--- src/rtl/button_reader_if.sv ---
// Press-mask handshake bundle between the button reader and the host.
// The master offers out_data/out_valid; the slave answers with out_ready.
interface button_reader_if #(
    parameter int WIDTH = 8
);
    logic [WIDTH-1:0] out_data;
    logic             out_valid;
    logic             out_ready;

    modport master (
        output out_data,
        output out_valid,
        input  out_ready
    );

    modport slave (
        input  out_data,
        input  out_valid,
        output out_ready
    );
endinterface

--- src/rtl/button_reader.sv ---
// Button reader: synchronise, debounce, catch presses, and offer the
// accumulated press mask to the host over a valid/ready handshake.
module button_reader #(
    parameter int WIDTH           = 8,
    parameter int DEBOUNCE_CYCLES = 50000,
    parameter int CNT_W           = 16
) (
    input  logic              clk,
    input  logic              rst_n,
    input  logic [WIDTH-1:0]  btn_raw,
    output logic [WIDTH-1:0]  level,
    output logic              overrun,
    button_reader_if.master   bus
);
    typedef enum logic {IDLE, HOLD} state_t;

    localparam logic [CNT_W-1:0] CNT_MAX = CNT_W'(DEBOUNCE_CYCLES - 1);

    logic [WIDTH-1:0] sync1;
    logic [WIDTH-1:0] sync2;
    logic [CNT_W-1:0] cnt   [WIDTH];
    logic [CNT_W-1:0] cnt_d [WIDTH];
    logic [WIDTH-1:0] level_d;
    logic [WIDTH-1:0] press;
    logic [WIDTH-1:0] pending;
    logic [WIDTH-1:0] taken;
    logic [WIDTH-1:0] data_q;
    logic [WIDTH-1:0] data_d;
    logic             valid_q;
    logic             valid_d;
    state_t           state_q;
    state_t           state_d;

    assign bus.out_data  = data_q;
    assign bus.out_valid = valid_q;

    // Two-flop synchroniser on every raw pin.
    always_ff @(posedge clk or negedge rst_n) begin
        if (!rst_n) begin
            sync1 <= '0;
            sync2 <= '0;
        end else begin
            sync1 <= btn_raw;
            sync2 <= sync1;
        end
    end

    // Per-bit debounce: accept a new level only after a full run of mismatches.
    always_comb begin
        level_d = level;
        for (int i = 0; i < WIDTH; i++) begin
            cnt_d[i] = '0;
            if (sync2[i] != level[i]) begin
                if (cnt[i] == CNT_MAX) begin
                    level_d[i] = sync2[i];
                end else begin
                    cnt_d[i] = cnt[i] + 1'b1;
                end
            end
        end
    end

    assign press = level_d & ~level;

    // Debounced levels and their counters.
    always_ff @(posedge clk or negedge rst_n) begin
        if (!rst_n) begin
            level <= '0;
            for (int i = 0; i < WIDTH; i++) begin
                cnt[i] <= '0;
            end
        end else begin
            level <= level_d;
            for (int i = 0; i < WIDTH; i++) begin
                cnt[i] <= cnt_d[i];
            end
        end
    end

    // Handshake FSM: load the pending mask in IDLE, hold it until accepted.
    always_comb begin
        state_d = state_q;
        valid_d = valid_q;
        data_d  = data_q;
        taken   = '0;
        unique case (state_q)
            IDLE: begin
                if (|pending) begin
                    taken   = pending;
                    data_d  = pending;
                    valid_d = 1'b1;
                    state_d = HOLD;
                end
            end
            HOLD: begin
                if (bus.out_ready) begin
                    valid_d = 1'b0;
                    state_d = IDLE;
                end
            end
            default: begin
                valid_d = 1'b0;
                state_d = IDLE;
            end
        endcase
    end

    // FSM state, offered mask, pending presses and the lost-press pulse.
    always_ff @(posedge clk or negedge rst_n) begin
        if (!rst_n) begin
            state_q <= IDLE;
            valid_q <= 1'b0;
            data_q  <= '0;
            pending <= '0;
            overrun <= 1'b0;
        end else begin
            state_q <= state_d;
            valid_q <= valid_d;
            data_q  <= data_d;
            pending <= (pending & ~taken) | press;
            overrun <= |(press & pending & ~taken);
        end
    end
endmodule

--- src/flat_wrapper.sv ---
// flat-port wrapper written by rule: the top's interface ports become plain ports
module button_reader_flat 
#(
    parameter int WIDTH           = 8,
    parameter int DEBOUNCE_CYCLES = 50000,
    parameter int CNT_W           = 16
)
  (clk, rst_n, btn_raw, level, overrun, bus_out_data, bus_out_valid, bus_out_ready);
  button_reader_if #(.WIDTH(WIDTH)) bus_i ();
  input  logic clk;
  input  logic rst_n;
  input  logic [WIDTH-1:0] btn_raw;
  output logic [WIDTH-1:0] level;
  output logic overrun;
  output wire logic [$bits(bus_i.out_data)-1:0] bus_out_data;
  output wire logic [$bits(bus_i.out_valid)-1:0] bus_out_valid;
  input wire logic [$bits(bus_i.out_ready)-1:0] bus_out_ready;
  assign bus_out_data = bus_i.out_data;
  assign bus_out_valid = bus_i.out_valid;
  assign bus_i.out_ready = bus_out_ready;
  button_reader #(.WIDTH(WIDTH), .DEBOUNCE_CYCLES(DEBOUNCE_CYCLES), .CNT_W(CNT_W)) u_core (.clk(clk), .rst_n(rst_n), .btn_raw(btn_raw), .level(level), .overrun(overrun), .bus(bus_i));
endmodule
--- config.mk ---
export PLATFORM = ihp-sg13g2
export DESIGN_NAME = button_reader_flat
export DESIGN_NICKNAME = d
export VERILOG_FILES = /design/src/rtl/button_reader_if.sv /design/src/rtl/button_reader.sv /design/src/flat_wrapper.sv
export SDC_FILE = /design/constraint.sdc
export NUM_CORES = 1
export LEC_CHECK = 0
export ABC_CLOCK_PERIOD_IN_PS = 1300
export BUFFER_PORTS_ARGS = -buffer_cell sg13g2_buf_2
export CAP_MARGIN = 20
export CORE_MARGIN = 24
export CORE_UTILIZATION = 55
export DETAILED_ROUTE_END_ITERATION = 12
export GPL_ROUTABILITY_DRIVEN = 0
export PLACE_DENSITY_LB_ADDON = 0.1
export SYNTH_ARGS = -nofsm -noshare
export SYNTH_HDL_FRONTEND = slang
export SYNTH_SLANG_ARGS = --single-unit
--- constraint.sdc ---
create_clock -name clk -period 1.3 [get_ports clk]
set_input_delay 0.065 -clock clk [delete_from_list [all_inputs] [get_ports clk]]
set_output_delay 0.065 -clock clk [all_outputs]
set_load 0.01 [all_outputs]
* Yosys cells after proc, flatten, opt, wreduce, memory -nomap -nowiden
Cells that the tools add are included.
Widths: inputs -> output; s select.
** Operators by class
- Add/subtract/negate cells :: 8
- Multiply operators :: 0
- Divide/modulo/power cells :: 0
- Order comparisons :: 0
- Eq/ne operators :: 18
- Shifts and indexed selects :: 0
- Multiplexer cells :: 40
- Bitwise logic cells :: 8
- Reduce and logical (&&, ||, !) cells :: 4
** Operators with widths (count)
- $mux 16 :: 16
- $add 16x1->16 const B :: 8
- $eq 16x16->1 const B :: 8
- $and 8x8->8 :: 4
- $mux 1 :: 20
- $mux 8 :: 2
- $not 8->8 :: 2
- $reduce_or 8->1 :: 2
- $ne 1x1->1 :: 8
- $or 8x8->8 :: 1
- $pmux 1 s2 :: 2
- $reduce_and 2->1 :: 2
- $ne 2x1->1 const B :: 1
- $ne 2x2->1 const B :: 1
- $not 1->1 :: 1
** Word-level totals
- Flip-flop bits (word level) :: 171
- Latch bits :: 0
- Bits in writable memories :: 0
- Memory bits (read-only) :: 0
- Input port bits :: 11
- Output and inout port bits :: 18
- Word-level logic and storage cells :: 94
- Memories :: 0

* Logic depth before layout (Yosys ltp)
Gate-level depths: netlist of run 1.
- Depth in word-level cells :: 7
- Depth in mapped cells :: 7
- Depth with buffers taken out :: 5

* Worst setup path before layout of run 1
No wires, ideal clock.
- Path type :: reg2reg
- From :: register u_core.cnt[48] in the netlist's numbering
- To :: register u_core.cnt[62] in the netlist's numbering
- Setup time :: 126 ps
- Arrival time :: 1128 ps
- Data required time :: 1174 ps
- Setup slack :: 46 ps
- Stages on the path, launching flop included :: 6
- Path buffers :: 0
- Period minus slack after synthesis :: 1254 ps
- Cells stage by stage :: dfrbpq_1 > nand4_1 > nor4_2 > nand3_1 > or3_1 > a21oi_2
** RTL lines
- from (decl) :: RTL line button_reader.sv:21 : logic [CNT_W-1:0] cnt [WIDTH];
- from (signal, indexed assignment) :: RTL line button_reader.sv:75 : cnt[i] <= cnt_d[i];

==> results.yml, run 1 <==
power:
  p_switching_w: 0.00188
  seqPwrFrac_pct: 56.4
  p_total_w: 0.0129
  power_density_nw_per_um2: 779
  pwr-share-clk_pct: 41.7
  worst_ir_drop_vdd_mv: 32.4
  p_int_w: 0.0110
  cellLeakagePower_nw: 628
  swShare_pct: 14.7
  combPwrFrac_pct: 1.9
global_route:
  track_usage_pct: 6.81
  grt_pass1_vias: 5602
  grt_max_degree: 17
  antenna_found_initial: 0
  grt_pass1_wl_um: 34900
  grt_overflow: 0
logic_synthesis:
  ys_warn_count: 1
  synth_area_um2: 14200
  syn_avg_cell_area_um2: 18.8
  ys_seq_elements: 171
  synth_nets: 763
  syn_inst: 752
  synth_cell_types: 28
  synth-seq-area-share_pct: 59.1
final_layout:
  drive_above_1_share_pct: 10.6
  syn2layout_area_growth_pct: 16.4
  multi_input_area_um2: 5450
  final_net_count: 890
  antenna_cells: 0
  fillCellCount: 1148
  final_cells: 888
  regArea_um2: 8380
die:
  rows: 41
  initial_core_util_pct: 57.0
  tap_cells: 0
  dieArea_um2: 43500
  ios: 29
  core-area_um2: 24800
  fp.dieW_um: 209
  die_h_um: 209
outcome:
  status: "finished with violations"
  violations: "fanout limit"
clock_tree:
  clock_latency_ns: 0.37
  root_buffer: "buf_8"
  clk_path_buf_depth: 3
  numCtsBuffers: 49
  htreeDepth: 5
  cts.sinks: 171
  cts_tree: "done"
  path_clk_slew_ns: 0.03
critical_path:
  critPathKind: "reg -> reg"
  critPathMaxFanout: 4
  reg2reg_slack_ns: 0.02
  cp_data_arrival_time_ns: 1.53
  rr_worst_depth: 5
  cp.required_ns: 1.55
  setup.worst_path.start_class: "flop"
  cp-end-kind: "flop"
sta:
  worst_slack_ns: 0.0191
  setup_viol: 0
  tightest_slew_ns: 0.398
  fin_crit_sh_pct: 98.5
  drv_slew: 0
  finClkSkew_ns: 0.00598
  drv_fanout: 1
  hold_viol: 0
  setup_tns_ns: 0
  min_period_ns: 1.28
  relSlewSlack_pct: 84.1
  max_freq_mhz: 781
  rsz0062_at_grt: "true"
routing:
  drt_pre_antenna_iters: 4
  wl_per_cell_um: 23.8
  viasPerCell: 6.17
  drc: 0
  routed_wirelength_um: 21100
  ant_nets: 0
  drt-initial-drc-count: 251
  vias: 5479
placement:
  dp.cells: 814
  dp_worst_setup_slack_ns: 0.0250
  portBuffers: 28
  post-dp-hpwl_um: 15200
run:
  drv_cap: 0
worst_hold_path:
  min_path_type: "in -> async"
## layer usage
| layer | global-route usage (%) | vias up | wire (um) |
|---|---|---|---|
| Metal1 | - | 2895 | - |
| Metal2 | 18.1 | 2481 | 12200 |
| Metal3 | 9.98 | 103 | 8370 |
| Metal4 | 0.0820 | 0 | 521 |
| Metal5 | 0 | - | 0 |
## power groups by stage
stage | Sequential [W] | Combinational (W) | Clock, W
floorplan | 0.00730 | 0.000101 | 0
global placement | 0.00731 | 0.000223 | 0
detailed placement | 0.00731 | 0.000228 | 0
CTS | 0.00725 | 0.000247 | 0.00542
global route | 0.00726 | 0.000273 | 0.00567
finish | 0.00725 | 0.000243 | 0.00536
## area by class of cell
cell class	count	share of cell area [%]
clock inverter	11	0.363
multi-input combinational	523	33.1
sequential	171	50.8
inverter	27	0.891
clock buffer	49	9.12
timing repair buffer	107	5.81
## per-stage QoR
stage / cell area, um2 / hold WS [ns] / util, %
after CTS: 16400 / 0.0564 / 66.1
after detailed placement: 14700 / 0.156 / 59.2
after global placement: 14700 / 0.156 / 59.2
after global routing: 16500 / 0.0540 / 66.4
after floorplan: 14200 / 0.0972 / -
final: 16500 / 0.0472 / 66.4
## what timing repair did
action	in CTS	in global routing
gates resized for setup	0	5
hold buffers	9	0
setup endpoints to repair	0	22
hold endpoints to repair	10	0
setup buffers	0	5
## cell usage after synthesis, drive strengths merged
master | n | area share, %
dfrbpq | 171 | 59
nor2 | 145 | 7.4
nand2 | 64 | 3.3
xnor2 | 62 | 6.4
xor2 | 62 | 6.4
nand4 | 37 | 2.8
nand3 | 32 | 2.0
buf | 31 | 1.6
inv | 27 | 1.0
nor4 | 23 | 1.9
mux2 | 16 | 2.0
nor3 | 14 | 1.0
nand2b | 11 | 0.70
o21ai | 11 | 0.70
or2 | 11 | 0.70
and4 | 8 | 0.82
and2 | 7 | 0.45
a21oi | 6 | 0.42
a22oi | 3 | 0.23
and3 | 3 | 0.27
nor2b | 3 | 0.19
or4 | 3 | 0.31
nand3b | 1 | 0.090
or3 | 1 | 0.090
## path summary, 6_finish.rpt
check,endpoint,from
worst max-delay path,u_core.cnt[111],u_core.cnt[101]
worst min-delay path,u_core.sync2[1],rst_n
worst max register to register,u_core.cnt[111],u_core.cnt[101]
worst min register to register,u_core.sync2[6],u_core.sync1[6]
max in group asynchronous,u_core.cnt[109],rst_n
min in group clk,u_core.sync1[3],btn_raw[3]
## critical path, cell delays in order, from the launching register on
cell and delay [ns]:
dfrbpq_1 0.21, nand3_1 0.20, nor4_1 0.39, nand3_1 0.17
xor2_1 0.13, nor2_1 0.05
## flip-flops by register name, summed over array words and instances (netlist names)
name	cells
u_core.overrun	1
u_core.state_q	1
u_core.sync1	8
u_core.bus.out_data	8
u_core.bus.out_valid	1
u_core.level	8
u_core.pending	8
u_core.sync2	8
u_core.cnt	128
## kinds of logic after synthesis
| logic type | count (synthesis) | share of synthesized area, % |
|---|---|---|
| simple gates | 363 | 22.1 |
| flops | 171 | 59.1 |
| mux | 16 | 2.05 |
| buf+inv | 58 | 2.64 |
| compound gates | 20 | 1.36 |
| xor+xnor | 124 | 12.7 |
## cells in the final DEF, fill, tap and decap left out, drive strengths merged, types with 6 or more instances in the layout
cell type	n
a21oi	6
and2	7
and4	8
buf	147
dfrbpq	171
dlygate4sd3	9
inv	38
mux2	16
nand2	64
nand2b	11
nand3	32
nand4	37
nor2	145
nor3	14
nor4	23
o21ai	11
or2	11
xnor2	62
xor2	62
No activity file was read; power rests on OpenSTA's default activity.
==> run 2: changes to the inputs <==
--- a/config.mk
+++ b/config.mk
@@ -12,6 +12,7 @@
 export CORE_UTILIZATION = 55
 export DETAILED_ROUTE_END_ITERATION = 12
 export GPL_ROUTABILITY_DRIVEN = 0
+export HOLD_SLACK_MARGIN = 0.1
 export PLACE_DENSITY_LB_ADDON = 0.1
 export SYNTH_ARGS = -nofsm -noshare
 export SYNTH_HDL_FRONTEND = slang
==> run 2 against run 1 <==
- the run still ends with fanout limit unresolved
- cell count up 0.11%
- highest routed layer unchanged
- worst hold slack better by 0.11 ns
- critical endpoint unchanged
- non-clock buffer count up 1
- largest cell class unchanged
- sequential power about the same
- wire length about the same
- fmax down 0.36%
- total power about the same
- global-route usage unchanged
==> results.yml, run 2 (synthesis results as in run 1) <==
global_route:
  use_metal2_pct: 18.1
  grt_max_degree: 17
  grt_pass1_wl_um: 34900
  grt_use_metal3_pct: 9.98
  metal4_usage_pct: 0.0820
  grt_overflow: 0
  grt_pass1_vias: 5608
  top_usage_layer: "Metal2"
  track_usage_pct: 6.81
  antenna_found_initial: 0
final_layout:
  multi_input_area_um2: 5450
  syn2layout_area_growth_pct: 16.6
  final_cells: 889
  drive_above_1_share_pct: 10.6
  regArea_um2: 8380
  top_register: "u_core.cnt"
  antenna_cells: 0
  largest_reg_flops: 128
  fillCellCount: 1146
  final_common_cell: "dfrbpq_1"
  final_net_count: 891
  final_util_pct: 66.5
  mostFrequentLayoutCells: "dfrbpq_1 (171), nor2_1 (145), nand2_1 (64)"
critical_path:
  cp-end-kind: "flop"
  critPathMaxFanout: 4
  critPathKind: "reg -> reg"
  cp_data_arrival_time_ns: 1.53
  r2r-end: "u_core.cnt[111]"
  cp.required_ns: 1.55
  reg2reg_slack_ns: 0.01
  timing.rr.start: "u_core.cnt[101]"
  rr_worst_depth: 5
  setup.worst_path.start_class: "flop"
  setup.worst_path.start: "u_core.cnt[101]"
sta:
  tightest_slew_ns: 0.398
  finClkSkew_ns: 0.00645
  hold_viol: 0
  drv_fanout: 1
  relSlewSlack_pct: 84.1
  min_period_ns: 1.29
  rsz0062_at_grt: "true"
  drv_slew: 0
  fin_crit_sh_pct: 98.9
  hold_ws_ns: 0.155
  max_freq_mhz: 778
  worst_slack_ns: 0.0144
  setup_viol: 0
routing:
  wl_per_cell_um: 23.8
  drt_pre_antenna_iters: 4
  viasPerCell: 6.15
  drc: 0
  routed_wirelength_um: 21100
  vias: 5469
  ant_nets: 0
  drt-initial-drc-count: 275
clock_tree:
  path_clk_slew_ns: 0.03
  cts.sinks: 171
  clk_path_buf_depth: 3
  root_buffer: "buf_8"
  cts_tree: "done"
  numCtsBuffers: 49
  htreeDepth: 5
  clock_latency_ns: 0.37
placement:
  portBuffers: 28
  dp.cells: 814
  post-dp-hpwl_um: 15200
  dp_worst_setup_slack_ns: 0.0250
die:
  die_h_um: 209
  ios: 29
  dieArea_um2: 43500
  tap_cells: 0
  core-area_um2: 24800
  initial_core_util_pct: 57.0
  fp.dieW_um: 209
  rows: 41
power:
  swShare_pct: 14.6
  power_density_nw_per_um2: 778
  p_int_w: 0.0110
  cellLeakagePower_nw: 628
  seqPwrFrac_pct: 56.4
  pwr-share-clk_pct: 41.7
  p_total_w: 0.0129
  combPwrFrac_pct: 1.9
  p_switching_w: 0.00188
  worst_ir_drop_vdd_mv: 32.5
worst_hold_path:
  worstHoldStart: "btn_raw[3]"
  hold_path_depth: 2
  min_path_type: "in -> reg"
  hold_end: "u_core.sync1[3]"
outcome:
  violations: "fanout limit"
  status: "finished with violations"
run:
  drv_cap: 0
-- run 2: area by class of cell --
cell class,count,area share [%]
Clock buffer,49,9.11
Sequential cell,171,50.7
Clock inverter,11,0.363
Inverter,27,0.890
Timing Repair Buffer,108,5.90
Multi-Input combinational cell,523,33.0
-- run 2: how the worst max path moves through the flow --
stage | endpoint | slack, ns
2_1_floorplan | u_core.cnt[62] | 0.05
3_3_place_gp | u_core.cnt[60] | 0.1
3_5_place_dp | u_core.cnt[60] | 0.02
4_1_cts | u_core.cnt[61] | 0.03
5_1_grt | u_core.cnt[111] | -0.09
6_report | u_core.cnt[111] | 0.01
-- run 2: per-stage QoR --
stage          cell area, um2  setup TNS [ns]
2_1_floorplan           14200               0
3_3_place_gp            14700               0
3_5_place_dp            14700               0
4_1_cts                 16400               0
5_1_grt                 16500          -0.339
6_report                16500               0
-- run 2: power by group through the flow --
stage / clock [W] / combinational (W) / sequential, W
after floorplan: 0 / 0.000101 / 0.00730
after global placement: 0 / 0.000223 / 0.00731
after detailed placement: 0 / 0.000228 / 0.00731
after CTS: 0.00542 / 0.000249 / 0.00725
after global routing: 0.00567 / 0.000275 / 0.00726
final: 0.00536 / 0.000244 / 0.00725
-- run 2: worst max-delay path: stages, from the launching register on --
cell and delay (ns):
dfrbpq_1 0.21, nand3_1 0.20, nor4_1 0.39, nand3_1 0.17, xor2_1 0.13, nor2_1 0.05
-- run 2: routing by layer --
metal | vias up | routed length, um
Metal1 | 2898 | -
Metal2 | 2477 | 12100
Metal3 | 94 | 8360
Metal4 | 0 | 638
Metal5 | - | 0
-- run 2: timing repair --
item                                    in CTS  in global routing
hold buffers                                10                  0
hold endpoints to repair                    11                  0
resized for setup                            0                  5
setup buffers                                0                  5
endpoints found under the setup margin       0                 22
